Note: the PDK is modified. The flow below ran on ASAP7 with modified .lib files, in which the cells' delays, pin capacitances and power were randomly rescaled. The results are therefore not those of the original ASAP7. The other PDK files (.lef, .gds, wire RC) are unchanged.

==> config.mk <==
export PLATFORM = asap7
export DESIGN_NAME = fetch_unit
export DESIGN_NICKNAME = d
export VERILOG_FILES = /design/src/rtl/fetch_unit.sv
export SDC_FILE = /design/constraint.sdc
export NUM_CORES = 1
export LEC_CHECK = 0
export ABC_AREA = 1
export BUFFER_PORTS_ARGS = -buffer_cell BUFx2_ASAP7_75t_R
export CORE_UTILIZATION = 40
export CORNER = TC
export DETAILED_ROUTE_END_ITERATION = 16
export PLACE_DENSITY = 0.65
export REMOVE_ABC_BUFFERS = 1
export SYNTH_ARGS = -nofsm -noshare
export SYNTH_HDL_FRONTEND = slang
export SYNTH_SLANG_ARGS = --single-unit
export TC_NLDM_LIB_FILES = /design/modified/asap7sc7p5t_AO_RVT_TT_nldm_211120.lib /design/modified/asap7sc7p5t_INVBUF_RVT_TT_nldm_220122.lib /design/modified/asap7sc7p5t_OA_RVT_TT_nldm_211120.lib /design/modified/asap7sc7p5t_SIMPLE_RVT_TT_nldm_211120.lib /design/modified/asap7sc7p5t_SEQ_RVT_TT_nldm_220123.lib
==> constraint.sdc <==
# times in ps, capacitances in fF
create_clock -name clk -period 526 [get_ports clk]
set_input_delay 52.6 -clock clk [delete_from_list [all_inputs] [get_ports clk]]
set_output_delay 52.6 -clock clk [all_outputs]
set_load 1 [all_outputs]
==> src/rtl/fetch_unit.sv <==
// Instruction fetch stage: owns the PC, runs a req/ack program-memory read on the
// control unit's fetch state, and resolves conditional jumps on its jump state.
module fetch_unit #(
  parameter int ADDR_W   = 8,
  parameter int DATA_W   = 16,
  parameter int RESET_PC = 0,
  parameter int WAIT_MAX = 15,
  parameter logic [3:0] ST_FETCH_PC = 4'd1,
  parameter logic [3:0] ST_JMP      = 4'd7,
  parameter logic [4:0] OP_JMP = 5'h0C,
  parameter logic [4:0] OP_JZ  = 5'h0D,
  parameter logic [4:0] OP_JNZ = 5'h0E,
  parameter logic [4:0] OP_JC  = 5'h0F,
  parameter logic [4:0] OP_JNC = 5'h10
) (
  input  logic              clk,
  input  logic              reset_cycle,
  input  logic [3:0]        state,
  input  logic [4:0]        opcode,
  input  logic              zero_flag,
  input  logic              carry_flag,
  output logic [ADDR_W-1:0] mem_addr,
  output logic              mem_req,
  input  logic              mem_ack,
  input  logic [DATA_W-1:0] mem_rdata,
  output logic [DATA_W-1:0] instruction,
  output logic [ADDR_W-1:0] pc,
  output logic              fetch_valid,
  output logic              jump_taken,
  output logic              busy,
  output logic              fetch_err
);

  localparam logic [ADDR_W-1:0] LP_RESET_PC = ADDR_W'(RESET_PC);
  localparam logic [7:0]        LP_WAIT_MAX = 8'(WAIT_MAX);

  typedef enum logic [1:0] {S_IDLE, S_REQ, S_ERR} fsm_t;

  fsm_t              r_fsm, w_fsm_nxt;
  logic [7:0]        r_wait_cnt, w_wait_cnt_nxt;
  logic [ADDR_W-1:0] r_pc, w_pc_nxt;
  logic [ADDR_W-1:0] r_mem_addr, w_mem_addr_nxt;
  logic [DATA_W-1:0] r_instr, w_instr_nxt;
  logic              r_mem_req, w_mem_req_nxt;
  logic              r_fetch_valid, w_fetch_valid_nxt;
  logic              r_jump_taken, w_jump_taken_nxt;
  logic              r_fetch_err, w_fetch_err_nxt;
  logic              w_taken;
  logic              w_timeout;

  always_comb begin
    case (opcode)
      OP_JMP:  w_taken = 1'b1;
      OP_JZ:   w_taken = zero_flag;
      OP_JNZ:  w_taken = ~zero_flag;
      OP_JC:   w_taken = carry_flag;
      OP_JNC:  w_taken = ~carry_flag;
      default: w_taken = 1'b0;
    endcase
  end

  // Count reaches WAIT_MAX on the edge that would be the WAIT_MAX-th miss.
  assign w_timeout = ((r_wait_cnt + 8'd1) == LP_WAIT_MAX);

  always_ff @(posedge clk or posedge reset_cycle) begin
    if (reset_cycle) r_fsm <= S_IDLE;
    else             r_fsm <= w_fsm_nxt;
  end

  always_comb begin
    w_fsm_nxt = r_fsm;
    case (r_fsm)
      S_IDLE:  if (state == ST_FETCH_PC) w_fsm_nxt = S_REQ;
      S_REQ: begin
        if (mem_ack)        w_fsm_nxt = S_IDLE;
        else if (w_timeout) w_fsm_nxt = S_ERR;
      end
      S_ERR:   w_fsm_nxt = S_ERR;
      default: w_fsm_nxt = S_IDLE;
    endcase
  end

  always_comb begin
    w_pc_nxt          = r_pc;
    w_mem_addr_nxt    = r_mem_addr;
    w_instr_nxt       = r_instr;
    w_mem_req_nxt     = r_mem_req;
    w_fetch_err_nxt   = r_fetch_err;
    w_wait_cnt_nxt    = r_wait_cnt;
    w_fetch_valid_nxt = 1'b0;
    w_jump_taken_nxt  = 1'b0;
    case (r_fsm)
      S_IDLE: begin
        if (state == ST_FETCH_PC) begin
          w_mem_addr_nxt = r_pc;
          w_mem_req_nxt  = 1'b1;
          w_wait_cnt_nxt = 8'd0;
        end else if ((state == ST_JMP) && w_taken) begin
          w_pc_nxt         = r_instr[ADDR_W-1:0];
          w_jump_taken_nxt = 1'b1;
        end
      end
      S_REQ: begin
        if (mem_ack) begin
          w_instr_nxt       = mem_rdata;
          w_pc_nxt          = r_pc + ADDR_W'(1);
          w_mem_req_nxt     = 1'b0;
          w_fetch_valid_nxt = 1'b1;
        end else if (w_timeout) begin
          w_mem_req_nxt   = 1'b0;
          w_fetch_err_nxt = 1'b1;
        end else begin
          w_wait_cnt_nxt = r_wait_cnt + 8'd1;
        end
      end
      default: ;
    endcase
  end

  always_ff @(posedge clk or posedge reset_cycle) begin
    if (reset_cycle) begin
      r_pc          <= LP_RESET_PC;
      r_mem_addr    <= '0;
      r_instr       <= '0;
      r_mem_req     <= 1'b0;
      r_fetch_valid <= 1'b0;
      r_jump_taken  <= 1'b0;
      r_fetch_err   <= 1'b0;
      r_wait_cnt    <= 8'd0;
    end else begin
      r_pc          <= w_pc_nxt;
      r_mem_addr    <= w_mem_addr_nxt;
      r_instr       <= w_instr_nxt;
      r_mem_req     <= w_mem_req_nxt;
      r_fetch_valid <= w_fetch_valid_nxt;
      r_jump_taken  <= w_jump_taken_nxt;
      r_fetch_err   <= w_fetch_err_nxt;
      r_wait_cnt    <= w_wait_cnt_nxt;
    end
  end

  assign pc          = r_pc;
  assign mem_addr    = r_mem_addr;
  assign instruction = r_instr;
  assign mem_req     = r_mem_req;
  assign fetch_valid = r_fetch_valid;
  assign jump_taken  = r_jump_taken;
  assign fetch_err   = r_fetch_err;
  assign busy        = (r_fsm == S_REQ);

endmodule

==> asap7_excerpts/config.mk <==
# Excerpt of asap7/config.mk
# A value set with ?= is a default, which the design's own settings replace.
export DONT_USE_CELLS          = *x1p*_ASAP7* *xp*_ASAP7*
export DONT_USE_CELLS          += SDF* ICG*
export MIN_ROUTING_LAYER       ?= M2
export MIN_CLK_ROUTING_LAYER   ?= M4
export MAX_ROUTING_LAYER       ?= M7
==> asap7_excerpts/tech.lef <==
# Excerpt of asap7/lef/asap7_tech_1x_201209.lef
LAYER M2
  TYPE ROUTING ;
  DIRECTION HORIZONTAL ;
  WIDTH 0.018 ;
  PITCH 0.045 0.036 ;
END M2
LAYER M3
  TYPE ROUTING ;
  DIRECTION VERTICAL ;
  PITCH 0.036 ;
  WIDTH 0.018 ;
END M3
LAYER M4
  TYPE ROUTING ;
  DIRECTION HORIZONTAL ;
  PITCH 0.048 ;
  WIDTH 0.024 ;
END M4
LAYER M5
  TYPE ROUTING ;
  DIRECTION VERTICAL ;
  PITCH 0.048 ;
  WIDTH 0.024 ;
END M5
LAYER M6
  TYPE ROUTING ;
  DIRECTION HORIZONTAL ;
  PITCH 0.064 ;
  WIDTH 0.032 ;
END M6
LAYER M7
  TYPE ROUTING ;
  DIRECTION VERTICAL ;
  PITCH 0.064 ;
  WIDTH 0.032 ;
  TYPE ROUTING ;
  DIRECTION VERTICAL ;
END M7
# Excerpt of asap7/lef/asap7sc7p5t_28_R_1x_220121a.lef
SITE asap7sc7p5t
  CLASS CORE ;
  SIZE 0.054 BY 0.270 ;
END asap7sc7p5t
==> asap7_excerpts/setRC.tcl <==
# Excerpt of asap7/setRC.tcl
# kohm/um and fF/um, for estimates until the routed wires are extracted.
set_layer_rc -layer M2 -resistance 4.62311E-02 -capacitance 1.84542E-01
set_layer_rc -layer M3 -resistance 3.63251E-02 -capacitance 1.53955E-01
set_layer_rc -layer M4 -resistance 2.03083E-02 -capacitance 1.89434E-01
set_layer_rc -layer M5 -resistance 1.93005E-02 -capacitance 1.71593E-01
set_layer_rc -layer M6 -resistance 1.18619E-02 -capacitance 1.76146E-01
set_layer_rc -layer M7 -resistance 1.25311E-02 -capacitance 1.47030E-01
set_wire_rc -signal -resistance 3.23151E-02 -capacitance 1.73323E-01
set_wire_rc -clock -resistance 5.13971E-02 -capacitance 1.44549E-01
==> asap7_excerpts/modified/cells.lib <==
/* modified .lib: these are not the original PDK's values */
/* An excerpt, not the whole library; the values are the modified ones that the flow read. It holds,
   for a selection of cell families, the type with the most total area after synthesis of run 1. It
   also covers part of the worst setup path after layout of run 1. Some of that path's arcs have
   their delay table, with only the index points near the path's slews and loads. Where several
   tables fit an arc's edges, the slowest sets its delay; tables that set no delay on this path are
   left out. Further tables are examples, with their first few index points only. All files have the
   units and conditions of the first. Everything else is left out. */
/* /design/modified/asap7sc7p5t_AO_RVT_TT_nldm_211120.lib (modified) */
library (asap7sc7p5t_AO_RVT_TT_nldm_211120) {
  delay_model : table_lookup;
  capacitive_load_unit (1,ff);
  leakage_power_unit : "1pW";
  time_unit : "1ps";
  voltage_unit : "1V";
  input_threshold_pct_fall : 50;
  input_threshold_pct_rise : 50;
  nom_voltage : 0.7;
  output_threshold_pct_fall : 50;
  output_threshold_pct_rise : 50;
  slew_lower_threshold_pct_fall : 10;
  slew_lower_threshold_pct_rise : 10;
  slew_upper_threshold_pct_fall : 90;
  slew_upper_threshold_pct_rise : 90;
  lu_table_template (delay_template_7x7_x1) {
    variable_1 : input_net_transition;
    variable_2 : total_output_net_capacitance;
  }
  power_lut_template (power_template_7x7_x1) {
    variable_1 : input_transition_time;
    variable_2 : total_output_net_capacitance;
  }
  cell (AO21x1_ASAP7_75t_R) {
    area : 0.08748;
    leakage_power () {
      value : 126.186;
    }
    pin (Y) {
      direction : output;
      function : "(A1 * A2) + (B)";
      max_capacitance : 46.08;
      internal_power () {
        related_pin : "B";
        when : "(!A1 * !A2)";
        rise_power (power_template_7x7_x1) {
          index_1 ("5, 10");
          index_2 ("0.72, 1.44, 2.88");
          values ( \
            "0.0919755, 0.0956647, 0.098685", \
            "0.0881899, 0.0916707, 0.094802" \
          );
        }
      }
    }
    pin (A1) {
      direction : input;
      capacitance : 0.656109;
    }
    pin (A2) {
      direction : input;
      capacitance : 0.672624;
    }
    pin (B) {
      direction : input;
      capacitance : 0.67347;
    }
  }
  cell (AOI21x1_ASAP7_75t_R) {
    area : 0.11664;
    pin (Y) {
      direction : output;
      function : "(!A1 * !B) + (!A2 * !B)";
      max_capacitance : 23.04;
      timing () {
        related_pin : "A2";
        timing_sense : negative_unate;
        timing_type : combinational;
        cell_fall (delay_template_7x7_x1) {
          index_1 ("40, 80");
          index_2 ("0.72, 1.44, 2.88");
          values ( \
            "10.6882, 12.9201, 16.8112", \
            "13.683, 16.6245, 21.5041" \
          );
        }
      }
      timing () {
        related_pin : "B";
        timing_sense : negative_unate;
        timing_type : combinational;
        when : "(A1 * !A2)";
        cell_rise (delay_template_7x7_x1) {
          index_1 ("5, 10, 20");
          index_2 ("0.36, 0.72");
          values ( \
            "6.77753, 7.9126", \
            "7.93462, 9.05066", \
            "10.0694, 11.4581" \
          );
        }
      }
    }
    pin (A1) {
      direction : input;
      capacitance : 1.31277;
    }
    pin (A2) {
      direction : input;
      capacitance : 1.13668;
    }
    pin (B) {
      direction : input;
      capacitance : 1.33856;
    }
  }
}
/* /design/modified/asap7sc7p5t_INVBUF_RVT_TT_nldm_220122.lib (modified) */
library (asap7sc7p5t_INVBUF_RVT_TT_nldm_211120) {
  lu_table_template (delay_template_7x7_x1) {
    variable_1 : input_net_transition;
    variable_2 : total_output_net_capacitance;
  }
  cell (BUFx2_ASAP7_75t_R) {
    area : 0.0729;
    leakage_power () {
      value : 159.618;
    }
    pin (Y) {
      direction : output;
      function : "A";
      max_capacitance : 92.16;
      timing () {
        related_pin : "A";
        timing_sense : positive_unate;
        timing_type : combinational;
        cell_rise (delay_template_7x7_x1) {
          index_1 ("5, 10");
          index_2 ("1.44, 2.88");
          values ( \
            "15.5966, 18.6502", \
            "17.2338, 20.2232" \
          );
        }
      }
    }
    pin (A) {
      direction : input;
      capacitance : 0.705248;
    }
  }
  cell (INVx1_ASAP7_75t_R) {
    area : 0.04374;
    leakage_power () {
      value : 67.5296;
    }
    pin (Y) {
      direction : output;
      function : "!A";
      max_capacitance : 46.08;
      timing () {
        related_pin : "A";
        timing_sense : negative_unate;
        timing_type : combinational;
        cell_rise (delay_template_7x7_x1) {
          index_1 ("10, 20, 40, 80");
          index_2 ("5.76, 11.52");
          values ( \
            "29.0254, 51.9559", \
            "32.7821, 55.5922", \
            "40.3615, 63.1381", \
            "54.8628, 78.7327" \
          );
        }
      }
    }
    pin (A) {
      direction : input;
      capacitance : 0.570334;
    }
  }
}
/* /design/modified/asap7sc7p5t_OA_RVT_TT_nldm_211120.lib (modified) */
library (asap7sc7p5t_OA_RVT_TT_nldm_211120) {
  lu_table_template (delay_template_7x7_x1) {
    variable_1 : input_net_transition;
    variable_2 : total_output_net_capacitance;
  }
  power_lut_template (power_template_7x7_x1) {
    variable_1 : input_transition_time;
    variable_2 : total_output_net_capacitance;
  }
  cell (OAI21x1_ASAP7_75t_R) {
    area : 0.11664;
    leakage_power () {
      value : 168.102;
    }
    pin (Y) {
      direction : output;
      function : "(!A1 * !A2) + (!B)";
      max_capacitance : 46.08;
      timing () {
        related_pin : "A1";
        timing_sense : negative_unate;
        timing_type : combinational;
        cell_rise (delay_template_7x7_x1) {
          index_1 ("5, 10");
          index_2 ("0.72, 1.44");
          values ( \
            "6.19896, 7.90884", \
            "7.10916, 8.8362" \
          );
        }
      }
      internal_power () {
        related_pin : "B";
        when : "(!A1 * A2)";
        rise_power (power_template_7x7_x1) {
          index_1 ("5, 10");
          index_2 ("0.72, 1.44, 2.88");
          values ( \
            "0.282213, 0.285244, 0.290115", \
            "0.273993, 0.279483, 0.281478" \
          );
        }
      }
    }
    pin (A1) {
      direction : input;
      capacitance : 1.42387;
    }
    pin (A2) {
      direction : input;
      capacitance : 1.2192;
    }
    pin (B) {
      direction : input;
      capacitance : 1.60088;
    }
  }
}
/* /design/modified/asap7sc7p5t_SIMPLE_RVT_TT_nldm_211120.lib (modified) */
library (asap7sc7p5t_SIMPLE_RVT_TT_nldm_211120) {
  lu_table_template (delay_template_7x7_x1) {
    variable_1 : input_net_transition;
    variable_2 : total_output_net_capacitance;
  }
  cell (AND2x2_ASAP7_75t_R) {
    area : 0.08748;
    leakage_power () {
      value : 140.799;
    }
    pin (Y) {
      direction : output;
      function : "(A * B)";
      max_capacitance : 92.16;
    }
    pin (A) {
      direction : input;
      capacitance : 0.439827;
    }
    pin (B) {
      direction : input;
      capacitance : 0.478953;
    }
  }
  cell (AND3x1_ASAP7_75t_R) {
    area : 0.08748;
    pin (Y) {
      direction : output;
      function : "(A * B * C)";
      max_capacitance : 46.08;
      timing () {
        related_pin : "A";
        timing_sense : positive_unate;
        timing_type : combinational;
        cell_rise (delay_template_7x7_x1) {
          index_1 ("80, 160");
          index_2 ("11.52, 23.04");
          values ( \
            "59.0614, 91.3614", \
            "65.7682, 98.401" \
          );
        }
      }
    }
    pin (A) {
      direction : input;
      capacitance : 0.536677;
    }
    pin (B) {
      direction : input;
      capacitance : 0.503244;
    }
    pin (C) {
      direction : input;
      capacitance : 0.502584;
    }
  }
  cell (NAND2x1_ASAP7_75t_R) {
    area : 0.08748;
    leakage_power () {
      value : 156.013;
    }
    pin (Y) {
      direction : output;
      function : "(!A) + (!B)";
      max_capacitance : 46.08;
      timing () {
        related_pin : "A";
        timing_sense : negative_unate;
        timing_type : combinational;
        cell_rise (delay_template_7x7_x1) {
          index_1 ("5, 10");
          index_2 ("0.72, 1.44");
          values ( \
            "7.8866, 10.1394", \
            "9.1903, 11.517" \
          );
        }
      }
    }
    pin (A) {
      direction : input;
      capacitance : 1.34665;
    }
    pin (B) {
      direction : input;
      capacitance : 1.34685;
    }
  }
  cell (NOR2x1_ASAP7_75t_R) {
    area : 0.08748;
    leakage_power () {
      value : 108.323;
    }
    pin (Y) {
      direction : output;
      function : "(!A * !B)";
      max_capacitance : 46.08;
      timing () {
        related_pin : "A";
        timing_sense : negative_unate;
        timing_type : combinational;
        cell_rise (delay_template_7x7_x1) {
          index_1 ("5, 10, 20");
          index_2 ("0.72, 1.44");
          values ( \
            "10.7305, 13.9744", \
            "12.469, 15.7384", \
            "15.2291, 18.8672" \
          );
        }
      }
    }
    pin (A) {
      direction : input;
      capacitance : 1.3218;
    }
    pin (B) {
      direction : input;
      capacitance : 1.34268;
    }
  }
  cell (OR3x1_ASAP7_75t_R) {
    area : 0.08748;
    leakage_power () {
      value : 82.9807;
    }
    pin (Y) {
      direction : output;
      function : "(A) + (B) + (C)";
      max_capacitance : 46.08;
      timing () {
        related_pin : "A";
        timing_sense : positive_unate;
        timing_type : combinational;
        cell_rise (delay_template_7x7_x1) {
          index_1 ("5, 10, 20");
          index_2 ("0.72, 1.44");
          values ( \
            "14.103, 17.3469", \
            "15.8792, 19.117", \
            "18.9267, 22.1723" \
          );
        }
      }
    }
    pin (A) {
      direction : input;
      capacitance : 0.627;
    }
    pin (B) {
      direction : input;
      capacitance : 0.586246;
    }
    pin (C) {
      direction : input;
      capacitance : 0.586549;
    }
  }
  cell (TIEHIx1_ASAP7_75t_R) {
    area : 0.04374;
    leakage_power () {
      value : 1.02589;
    }
    pin (H) {
      direction : output;
      function : "1";
    }
  }
  cell (XOR2x2_ASAP7_75t_R) {
    area : 0.16038;
    leakage_power () {
      value : 289.547;
    }
    pin (Y) {
      direction : output;
      function : "(A * !B) + (!A * B)";
      max_capacitance : 92.16;
      timing () {
        related_pin : "A";
        timing_sense : positive_unate;
        timing_type : combinational;
        when : "!B";
        cell_rise (delay_template_7x7_x1) {
          index_1 ("5, 10, 20");
          index_2 ("1.44, 2.88");
          values ( \
            "16.3501, 19.123", \
            "17.2063, 19.9773", \
            "18.7939, 21.552" \
          );
        }
      }
    }
    pin (A) {
      direction : input;
      capacitance : 1.2155;
    }
    pin (B) {
      direction : input;
      capacitance : 1.28308;
    }
  }
}
/* /design/modified/asap7sc7p5t_SEQ_RVT_TT_nldm_220123.lib (modified) */
library (asap7sc7p5t_SEQ_RVT_TT_nldm_220123) {
  lu_table_template (delay_template_7x7) {
    variable_1 : input_net_transition;
    variable_2 : total_output_net_capacitance;
  }
  power_lut_template (passive_power_template_7x1) {
    variable_1 : input_transition_time;
  }
  cell (DFFASRHQNx1_ASAP7_75t_R) {
    area : 0.37908;
    leakage_power () {
      value : 305.868;
    }
    pin (QN) {
      direction : output;
      function : "IQN";
      max_capacitance : 46.08;
      timing () {
        related_pin : "CLK";
        timing_sense : non_unate;
        timing_type : rising_edge;
        cell_fall (delay_template_7x7) {
          index_1 ("20, 40, 80, 160");
          index_2 ("0.72, 1.44");
          values ( \
            "48.2036, 53.1022", \
            "52.9563, 57.8608", \
            "59.8434, 64.7641", \
            "69.3076, 74.1911" \
          );
        }
      }
    }
    pin (CLK) {
      direction : input;
      capacitance : 0.453641;
      internal_power () {
        when : "(!D * !RESETN * !SETN * !QN)";
        rise_power (passive_power_template_7x1) {
          index_1 ("5, 10, 20");
          values ( \
            "0.341778, 0.338058, 0.331812" \
          );
        }
      }
    }
    pin (D) {
      direction : input;
      capacitance : 0.550445;
    }
    pin (RESETN) {
      direction : input;
      capacitance : 0.724994;
    }
    pin (SETN) {
      direction : input;
      capacitance : 1.05786;
    }
    ff (IQN,IQNN) {
      clear : "!SETN";
      clocked_on : "CLK";
      next_state : "!D";
      preset : "!RESETN";
    }
  }
}
(results with the modified .lib)
Word-level counts from Yosys, hierarchy flattened
Index checks and enable logic that the tools add are counted.
{ "op_classes": {"addsub": 2, "n_eq_ne": 17, "mux": 22, "bitwise": 3, "reduce_logical": 10} }
{ "op_table": {"columns": ["operator", "n"], "rows": [
  ["two-way mux 8 bit", 6],
  ["one-hot mux 8 bit (2 select lines)", 2],
  ["equality test 5 x 4 -> 1 bit (second input constant)", 4],
  ["adder 8 x 1 -> 8 bit (second input constant)", 2],
  ["!= test 2 bit (second input constant)", 6],
  ["equality test 8 x 4 -> 1 bit (second input constant)", 1],
  ["two-way mux 1 bit", 8],
  ["AND reduction 4 bit", 2],
  ["two-way mux 2 bit", 3],
  ["one-hot mux 2 bit (3 select lines)", 1],
  ["AND reduction 2 bit", 3],
  ["AND reduction 3 bit", 2],
  ["equality test 5 bit (second input constant)", 1],
  ["one-hot mux 1 bit (5 select lines)", 1],
  ["equality test 4 x 1 -> 1 bit (second input constant)", 1],
  ["equality test 4 x 3 -> 1 bit (second input constant)", 1],
  ["!= test 3 x 2 -> 1 bit (second input constant)", 1],
  ["NOT 1 bit", 3],
  ["equality test 2 x 1 -> 1 bit (second input constant)", 1],
  ["equality test 2 bit (second input constant)", 1],
  ["logical NOT 2 bit", 1],
  ["one-hot mux 1 bit (2 select lines)", 1],
  ["nonzero test 2 bit", 1],
  ["logical AND 1 bit", 1]
]} }
{ "totals": {"register_bits": 46, "input_bits": 30, "output_inout_bits": 37} }

Longest topological paths before layout
Gate-level depths: netlist of run 1.
{ "logic_depth": {"depth_word": 6, "depth_mapped": 10} }

Worst setup path after synthesis of run 1
OpenSTA, ideal clock, no wires.
{ "synth_path": {"kind": "reg-to-reg", "start": "register r_wait_cnt[0]", "end": "register r_wait_cnt[0]", "setup_ps": 18.4, "t_arrival_ps": 213.8, "path_slack_ps": 293.8, "stages_incl_launch_ff": 10, "path_cell_list": "DFFASRHQNx1 -> INVx3 -> AND2x4 -> AND4x2 -> NAND2x2 -> XOR2x2 -> AND2x2 -> OAI21x1 -> BUFx6f -> OAI21x1"} }
{ "synth_between": {"elab_chain_cells": 4} }
{ "synth_lines": {"columns": ["item", "line_no", "source"], "rows": [
  ["start, declared", "40", "logic [7:0] r_wait_cnt, w_wait_cnt_nxt;"],
  ["start signal, assigned", "138", "r_wait_cnt <= w_wait_cnt_nxt;"],
  ["adder 8 x 1 -> 8 bit *", "63, 113", null],
  ["equality test 8 x 4 -> 1 bit or two-way mux 8 bit (tied branches)", "63, 109", null],
  ["!= test 2 bit (no line) or two-way mux 8 bit (tied branches)", null, null],
  ["AND reduction 4 bit (no line) or one-hot mux 8 bit (2 select lines) (tied branches)", null, null]
]} }
Mark *: on every way between the ends. The rest lies on a longest branch, timed or not. The select of a mux whose other input is x is not followed.
A chain may end at the register's enable or synchronous reset.

Final worst setup path of run 1
{ "layout_path": {"start": "register r_fsm[0]", "end": "register r_pc[1] (netlist: pc[1])"} }
{ "layout_between": {"elab_chain_cells": 3} }
{ "layout_lines": {"columns": ["item", "line_no", "source"], "rows": [
  ["start, declared", "39", "fsm_t r_fsm, w_fsm_nxt;"],
  ["start signal, assigned", "67", "else r_fsm <= w_fsm_nxt;"],
  ["equality test 2 x 1 -> 1 bit or logical NOT 2 bit (tied branches)", "92", "case (r_fsm)"],
  ["!= test 2 bit (no line) or nonzero test 2 bit (tied branches)", null, null],
  ["AND reduction 4 bit (no line)", null, null],
  ["end signal, assigned", "131", "r_pc <= w_pc_nxt;"],
  ["end, declared", "41", "logic [ADDR_W-1:0] r_pc, w_pc_nxt;"]
]} }
Parallel ways exist; a longest one is shown, timed or not.

Use of the excerpt's cells after synthesis of run 1
{ "synth_cells_by_type": {"columns": ["cell_type", "n", "area_um2"], "rows": [
  ["DFFASRHQNx1", 46, 17.438],
  ["AO21x1", 43, 3.762],
  ["OAI21x1", 23, 2.683],
  ["AND2x2", 26, 2.274],
  ["INVx1", 52, 2.274],
  ["AND3x1", 22, 1.925],
  ["AOI21x1", 8, 0.933],
  ["NAND2x1", 7, 0.612],
  ["NOR2x1", 7, 0.612],
  ["XOR2x2", 3, 0.481],
  ["BUFx2", 6, 0.437],
  ["OR3x1", 2, 0.175],
  ["TIEHIx1", 1, 0.044],
  ["other types (12)", 30, 2.872],
  ["all cells", 276, 36.523]
]} }

Cell delays on the worst setup path of the routed design of run 1
Loads are pin plus wire capacitance. Wire resistance can move a delay away from a plain table lookup.
{ "layout_launch": {"kind": "reg-to-reg", "launch_clk_at_ps": 53.5} }
{ "layout_arcs": {"columns": ["cell_type", "arc", "edge_in_out", "wire_delay_in_ps", "input_slew_ps", "output_load_fF", "cell_delay_ps", "t_out_ps"], "rows": [
  ["DFFASRHQNx1", "CLK to QN", "rise to fall", 0.0, 41.1, 1.05, 55.4, 108.8],
  ["INVx1", "A to Y", "fall to rise", 0.0, 20.1, 10.58, 51.4, 160.3],
  ["AND3x1", "A to Y", "rise to rise", 1.0, 100.8, 13.89, 65.7, 226.9],
  ["AOI21x1", "B to Y", "rise to fall", 0.7, 95.6, 7.21, 38.5, 266.0],
  ["INVx2", "A to Y", "fall to rise", 0.4, 46.8, 11.98, 42.9, 309.4],
  ["AOI21x1", "A2 to Y", "rise to fall", 1.1, 62.0, 1.45, 15.0, 325.4],
  ["AOI21x1", "B to Y", "fall to rise", 0.1, 17.0, 0.61, 10.3, 335.9]
]} }
{ "layout_capture": {"t_arrival_ps": 335.9, "t_required_ps": 563.8, "path_slack_ps": 227.9} }

(results with the modified .lib)
==> results of run 1 <==
[final cells by class]
type	instances	area, um^2	area share
multi-input cells	157	15.3	0.337
well taps	70	2.04	0.0451
tie cells	46	2.01	0.0445
clock inverters	2	0.190	0.00419
clock buffers	6	0.481	0.0106
flip-flops and latches	46	17.4	0.386
inverters	63	2.99	0.0661
repair buffers	66	4.81	0.106
[how the worst max path moves through the flow]
stage               endpoint  cells past startpoint     start  slack (ps)
floorplan              pc[1]                      6  r_fsm[0]         265
global placement       pc[1]                      6  r_fsm[0]         240
detailed placement     pc[1]                      6  r_fsm[0]         233
CTS                    pc[1]                      6  r_fsm[0]         226
global route           pc[1]                      6  r_fsm[0]         212
finish                 pc[1]                      6  r_fsm[0]         228
[logic make-up after synthesis]
family          synth area share
compound gates             0.231
buf+inv                    0.104
flops                      0.477
simple gates               0.173
xor+xnor                  0.0132
other cells              0.00120
[per-layer routing]
| metal | routed length [um] | part of all wire | vias up |
|---|---|---|---|
| M2 | 281 | 0.41 | 1394 |
| M7 | 0 | 0 | - |
| M5 | 19 | 0.028 | 0 |
| M3 | 307 | 0.44 | 141 |
| M4 | 81 | 0.12 | 34 |
| M1 | - | - | 1042 |
| M6 | 0 | 0 | 0 |
[sequential cells by signal (all words and copies together), names as in the netlist]
signal,count
mem_addr,8
pc,8
fetch_err,1
mem_req,1
fetch_valid,1
instruction,16
jump_taken,1
r_wait_cnt,8
r_fsm,2
[critical path, cell delays in order, from the launching register on]
cell and delay, ps:
DFFASRHQNx1 55, INVx1 51, AND3x1 66, AOI21x1 38, INVx2 43, AOI21x1 15, AOI21x1 10
[cell usage in the layout (no fill, tap or decap), types with 9 or more instances in the layout]
cell type | Yosys | final
INVx1 | 52 | 51
OA21x2 | 9 | 9
AND2x2 | 26 | 26
TIEHIx1 | 1 | 46
AO21x1 | 43 | 43
BUFx2 | 6 | 71
INVx2 | 8 | 9
OAI21x1 | 23 | 23
DFFASRHQNx1 | 46 | 46
AND3x1 | 22 | 22
[report_power, final]
part | internal [uW] | leakage (uW) | total (uW) | switching (uW)
clock | 18.1 | 0.000863 | 53.5 | 35.3
combinational | 53.0 | 0.0269 | 112 | 59.0
sequential | 144 | 0.00781 | 157 | 13.2
total | 215 | 0.0356 | 323 | 108
[synth_stat cells (2+ instances only)]
| cell type | number |
|---|---|
| AND2x2 | 26 |
| OAI21x1 | 23 |
| INVx2 | 8 |
| INVx3 | 2 |
| BUFx6f | 2 |
| BUFx2 | 6 |
| NAND2x1 | 7 |
| AND4x2 | 2 |
| INVx1 | 52 |
| DFFASRHQNx1 | 46 |
| AND3x1 | 22 |
| OA21x2 | 9 |
| AO21x1 | 43 |
| OR3x1 | 2 |
| NOR2x1 | 7 |
| XOR2x2 | 3 |
| AOI21x1 | 8 |
[metrics by stage]
stage          hold slack (ps)   util  total power [uW]
2_1_floorplan             44.1      -               229
3_3_place_gp              44.9  0.496               273
3_5_place_dp              45.4  0.496               274
4_1_cts                   16.0  0.503               326
5_1_grt                   14.0  0.503               334
6_report                  16.7  0.503               323
==> results.cfg, run 1 <==
[clock_tree]
cts-resized-gates = 0
numCtsBuffers = 5
clk_latency_ps = 53
cts_hold_buf = 0
clk_pin_slew_worst_paths_ps = 41
root_buffer = BUFx2
cts_sinks = 46
htree_levels = 2
cts_tree = done
clock_path_buffers = 2
cts_setup_buffers = 0

[logic_synthesis]
ys_ff_latch = 46
yosysTopAreaCellShare = 0.477
ys_types = 25
synth-main-ff-cell = DFFASRHQNx1
synth_area_per_cell_um2 = 0.132
ys_seq_area_frac = 0.477
synth_area_leaders = DFFASRHQNx1, AO21x1, OAI21x1
ys_warn_count = 1
async_flop_share = 1.00
synth_cells = 276
synth_area_um2 = 36.5
synth.largest_area_cell = DFFASRHQNx1

[grt]
use_m3 = 0.119
use_m4 = 0.0354
grt_usage = 0.0633
overflow = 0
grt_max_degree = 47
grt_pass1_wl_mm = 1.12
grt_busiest_layer = M2
grt_use_m2 = 0.144
grt_pass1_vias = 2486

[timing]
setup_violations = 0
slew_headroom = 0.388
grt_setup_unrepaired = no
setup_tns_ps = 0
period_needed_ps = 298
skew_ps = 5.69
setup_ws_ps = 228
hold_viol_final = 0
worst_pin_slew_ps = 196
fin_crit_sh = 0.567
final_max_slew_viol_count = 0
fmax_ghz = 3.35

[setup_path]
cp_data_required_time_ps = 564
end_kind = flip-flop
rr_worst_depth = 6
worstPathMaxFanout = 19
r2r-end = pc[1]
critPathLaunchType = flip-flop
arrival_ps = 336
worstSetupPathType = flip-flop to flip-flop
reg2reg_slack_ps = 228
r2r_start = r_fsm[0]

[power]
p_leak_uw = 0.0356
power_density_nw_per_um2 = 7140
vdd_drop_max_v = 0.00195

[layout]
nFillCells = 535
stdcell_count = 456
synthToLayoutAreaGrowth_pct = 23.8
n_antenna_cell = 0
finalNetCount = 415
finalInstanceArea_um2 = 45.2
drive_gt1_frac = 0.334

[floorplan]
die_area_um2 = 134
rows = 35
die-height_um = 11.6
num_io_pins = 67
design.core.area_um2 = 89.8
die_w_um = 11.6
start_util = 0.407

[flow_run]
maxCapViolations = 0

[routing]
drc_errors = 0
antenna_left = 0
vias = 2611
via_per_inst = 5.73
drt_iter0_drc = 48
dr.pass1.iters = 3
wl_um = 690
wl_per_cell_um = 1.51

[placed_design]
placed_area_um2 = 44.5
place_ws_ps = 233
routabilityCongestion = 0.584
hpwl_um = 537
io_buffers = 66
dp_cells = 448

[run_status]
status = complete, no violations

[hold_path]
hold-path-endpoint = jump_taken
min-delay-start = opcode[0]
hold_depth = 3
min_path_type = input port to flip-flop
No activity file was read; power rests on OpenSTA's default activity.
==> run 2: changes to the inputs <==
==> constraint.sdc (replaced) <==
# times in ps, capacitances in fF
create_clock -name clk -period 280 [get_ports clk]
set_input_delay 28 -clock clk [delete_from_list [all_inputs] [get_ports clk]]
set_output_delay 28 -clock clk [all_outputs]
set_load 1 [all_outputs]
(results with the modified .lib)
==> run 2 against run 1 <==
Net effect: global-route usage rose by 0.17 points; clock skew rose by 0.45 ps; non-clock buffer count rose by 23; sequential share of layout area fell by 1.4 points; sequential power rose by 88%; count of clock-buffer cells in the layout rose by 1; clock power rose by 98%; highest routed layer unchanged.
==> results.cfg, run 2 (same netlist as run 1, synthesis figures left out) <==
[routing]
wl_um = 702
via_per_inst = 5.65
drc_errors = 0
drt-m2-wl_um = 277
wl_per_cell_um = 1.47
antenna_left = 0
wl_m4_um = 84
wl_m3_um = 315
highest_layer = M5
drt_iter0_drc = 28
dr.pass1.iters = 2
vias = 2704

[floorplan]
num_io_pins = 67
design.core.area_um2 = 89.8
die-height_um = 11.6
die_area_um2 = 134
rows = 35
start_util = 0.407
die_w_um = 11.6

[setup_path]
worstSetupPathType = flip-flop to flip-flop
cp_data_required_time_ps = 318
max_stage_delay_ps = 79
path_common_cell = AOI21x1
arrival_ps = 287
setup.worst_path.start = r_fsm[1]
r2r_start = r_fsm[1]
path_cells = AND2x2 -> AND5x1 -> AOI21x1 -> INVx2 -> AOI21x1 -> AOI21x1
worstPathMaxFanout = 10
rr_worst_depth = 6
critPathLaunchType = flip-flop
cp_slowest_cell = DFFASRHQNx1
end_kind = flip-flop

[power]
pwr-share-clk = 0.172
power_density_nw_per_um2 = 13200
vdd_drop_max_v = 0.00348
seq_power_share = 0.477
power.switching_uw = 200
p_total_uw = 618
swShare = 0.324
p_leak_uw = 0.0382
combPwrFrac = 0.351
p_int_uw = 417

[grt]
grt_usage = 0.0650
overflow = 0
grt_pass1_vias = 2574
grt_pass1_wl_mm = 1.15
grt_max_degree = 47

[hold_path]
hold_depth = 4
min-delay-start = mem_ack
min_path_type = input port to flip-flop

[timing]
skew_ps = 6.14
setup_violations = 0
setup_tns_ps = 0
hold_viol_final = 0
period_needed_ps = 249
grt_setup_unrepaired = no
fin_crit_sh = 0.888
fmax_ghz = 4.02
slew_headroom = 0.383
worst_pin_slew_ps = 198
final_max_slew_viol_count = 0
setup_ws_ps = 31.5

[clock_tree]
root_buffer = BUFx2
cts_tree = done
clk_latency_ps = 54
cts_sinks = 46
clk_pin_slew_worst_paths_ps = 37
numCtsBuffers = 5
htree_levels = 2
cts_setup_buffers = 0
clock_path_buffers = 2

[layout]
nFillCells = 505
drive_gt1_frac = 0.372
finalInstanceArea_um2 = 47.0
stdcell_count = 479
final_cell_mix = BUFx2, INVx1, DFFASRHQNx1, TIEHIx1, AO21x1
layout_commonest_cell = BUFx2
final-seq-area_um2 = 17.4
synthToLayoutAreaGrowth_pct = 28.6
largest_register_ffs = 16
multiInputGateArea_um2 = 15.3
n_antenna_cell = 0
finalNetCount = 438

[placed_design]
hpwl_um = 535
placed_area_um2 = 45.0
dp_cells = 453
io_buffers = 66
routabilityCongestion = 0.566
place_ws_ps = 36.8

[run_status]
status = complete, no violations

[flow_run]
maxCapViolations = 0
[run 2: cell count changes in the layout (fill, tap and decap cells not counted), sizes merged]
cell / before / now
BUF: 72 / 96
INV: 65 / 64
[run 2: area by class of cell]
class,instances,share of cell area
timing repair buffer,89,0.140
tap,70,0.0435
sequential,46,0.371
clock buffer,7,0.0127
clock inverter,1,0.00186
multi-input combinational,157,0.325
tie,46,0.0428
inverter,63,0.0636
[run 2: metrics by stage]
step | hold WS (ps) | util
finish | 5.66 | 0.523
global route | 3.03 | 0.523
CTS | 2.51 | 0.523
detailed placement | 45.2 | 0.501
global placement | 44.9 | 0.501
floorplan | 37.8 | -
[run 2: final timing paths]
check | slack (ps) | endpoint
worst max-delay path | 31 | pc[1]
worst min-delay path | 6 | r_fsm[1]
worst max register to register | 31 | pc[1]
worst min register to register | 42 | r_wait_cnt[6]
max in group asynchronous | 219 | pc[2]
min in group asynchronous | 23 | r_wait_cnt[5]
[run 2: power by group through the flow]
stage	combinational, uW	sequential, uW	clock, uW
2_1_floorplan	131	300	0
3_3_place_gp	212	302	0
3_5_place_dp	213	303	0
4_1_cts	219	295	108
5_1_grt	230	297	114
6_report	217	295	106
[run 2: layer usage]
layer,track usage,vias to the layer above
M5,0.0172,0
M7,0,-
M2,0.147,1448
M1,-,1088
M6,0,0
M3,0.120,137
M4,0.0369,31
[run 2: critical path, delay by kind of cell (launching register included)]
family | cells | cell delay, ps
AOI/OAI and AO/OA | 3 | 48
buffers and inverters | 1 | 41
DFF | 1 | 79
and+or+nand+nor | 2 | 64
[run 2: what timing repair did]
item	in CTS	in global routing
hold buffers	18	0
endpoints found under the hold margin	17	0
resized for setup	0	0
==> run 3: changes to the inputs <==
--- a/config.mk
+++ b/config.mk
@@ -6,6 +6,7 @@
 export NUM_CORES = 1
 export LEC_CHECK = 0
 export ABC_AREA = 1
+export ABC_CLOCK_PERIOD_IN_PS = 230
 export BUFFER_PORTS_ARGS = -buffer_cell BUFx2_ASAP7_75t_R
 export CORE_UTILIZATION = 40
 export CORNER = TC
==> constraint.sdc (replaced) <==
# times in ps, capacitances in fF
create_clock -name clk -period 230 [get_ports clk]
set_input_delay 23 -clock clk [delete_from_list [all_inputs] [get_ports clk]]
set_output_delay 23 -clock clk [all_outputs]
set_load 1 [all_outputs]
(results with the modified .lib)
==> run 3 against run 2 <==
Net effect: non-clock buffer count up 31; wire length up 6.3%; sequential power up 21%; design area up 6.1%; setup slack lost 28 ps; via count up 6.3%; final cell count grew 6.7%; clock power is 14% higher; largest cell class unchanged.
==> results.cfg, run 3 (same netlist as run 1, synthesis figures left out) <==
[timing]
final_max_slew_viol_count = 0
skew_ps = 5.84
worst_pin_slew_ps = 90.0
slew_headroom = 0.719
fin_crit_sh = 0.987
fmax_ghz = 4.41
hold_viol_final = 0
hold_ws_ps = 3.00
setup_violations = 0
setup_tns_ps = 0
period_needed_ps = 227
grt_setup_unrepaired = yes

[clock_tree]
cts_tree = done
clk_pin_slew_worst_paths_ps = 43
clk_latency_ps = 55
htree_levels = 2
numCtsBuffers = 5
cts_sinks = 46
clock_path_buffers = 2
root_buffer = BUFx2

[grt]
overflow = 0
grt_pass1_vias = 2749
grt_pass1_wl_mm = 1.21
grt_usage = 0.0681
grt_max_degree = 28

[routing]
antenna_left = 0
vias = 2874
wl_m4_um = 78
wl_per_cell_um = 1.46
drt-m2-wl_um = 285
wl_m3_um = 355
via_per_inst = 5.62
dr.pass1.iters = 3
drt_iter0_drc = 54
drc_errors = 0
wl_um = 746

[setup_path]
arrival_ps = 267
worstPathMaxFanout = 5
worstSetupPathType = flip-flop to flip-flop
cp_data_required_time_ps = 270
reg2reg_slack_ps = 3
critPathBufInv = 2
worst-path-stages = 9
max_stage_delay_ps = 67
crit_family = flip-flops
path_cells = INVx4 -> AND2x4 -> AND4x2 -> NAND2x2 -> XOR2x2 -> AOI21x1 -> BUFx6f -> OAI21x1 -> NAND2x1
cp_slowest_cell = DFFASRHQNx1
critPathLaunchType = flip-flop
end_kind = flip-flop
rr_worst_depth = 9
r2r-end = mem_req
r2r_start = r_wait_cnt[1]

[floorplan]
rows = 35
start_util = 0.407
die-height_um = 11.6
die_w_um = 11.6
die_area_um2 = 134
num_io_pins = 67
design.core.area_um2 = 89.8

[placed_design]
routabilityCongestion = 0.548
io_buffers = 66
placed_area_um2 = 46.5
hpwl_um = 564

[layout]
largest_register_ffs = 16
synthToLayoutAreaGrowth_pct = 36.5
finalNetCount = 470
drive_gt1_frac = 0.420
fin_util = 0.555
layout_commonest_cell = BUFx2
finalInstanceArea_um2 = 49.8
n_antenna_cell = 0
final_cell_mix = BUFx2, INVx1, DFFASRHQNx1, TIEHIx1, AO21x1

[hold_path]
min-delay-start = mem_rdata[11]
min_path_type = input port to flip-flop
hold_depth = 4
hold-path-endpoint = instruction[11]

[power]
p_total_uw = 763
power_density_nw_per_um2 = 15300
vdd_drop_max_v = 0.00388
p_leak_uw = 0.0442

[run_status]
status = complete, no violations

[flow_run]
maxCapViolations = 0
==> run 3: cell type report <==
class                           count  area [um^2]
Fill cell                         502         40.0
Clock inverter                      3        0.306
Tie cell                           46         2.01
Clock buffer                        5        0.365
Multi-Input combinational cell    158         15.4
Timing Repair Buffer              120         9.24
Tap cell                           70         2.04
Inverter                           63         3.02
Sequential cell                    46         17.4
==> run 3: what timing repair did <==
action / CTS / global route
setup endpoints to repair: 10 / 6
gates cloned: 1 / 0
hold endpoints to repair: 38 / 5
hold buffers: 23 / 5
pin swaps: 2 / 5
setup buffers: 2 / 2
gates resized for setup: 1 / 2
==> run 3: worst max path at each step <==
stage / startpoint / slack [ps] / to
floorplan: r_fsm[0] / -31 / pc[1]
finish: r_wait_cnt[1] / 3 / mem_req
detailed placement: r_wait_cnt[1] / -0.4 / mem_req
CTS: r_wait_cnt[1] / 2 / r_wait_cnt[5]
global placement: r_wait_cnt[2] / 2 / mem_req
global route: r_wait_cnt[1] / -2 / mem_req
==> run 3: routing by layer <==
layer	track usage	part of all wire	up-vias
M2	0.149	0.38	1534
M1	-	-	1154
M3	0.134	0.48	151
M7	0	0	-
M5	0.0200	0.036	0
M4	0.0327	0.10	35
M6	0	0	0
==> run 3: worst reg2reg max path, stage by stage, from the launching register on <==
cell and delay, ps:
DFFASRHQNx1 67, INVx4 13, AND2x4 15, AND4x2 29
NAND2x2 11, XOR2x2 24, AOI21x1 15, BUFx6f 22
OAI21x1 9, NAND2x1 7
==> run 3: report_power, final <==
part           switching [uW]  internal, uW  leakage (uW)  total [uW]
clock network            86.8          34.2      0.000906         121
registers                26.4           329       0.00781         356
logic                     144           142        0.0354         286
==> run 3: per-stage QoR <==
step	setup WS, ps	cells
2_1_floorplan	-31.3	312
3_3_place_gp	1.99	470
3_5_place_dp	-0.382	470
4_1_cts	1.61	504
5_1_grt	-2.35	511
6_report	3.07	511
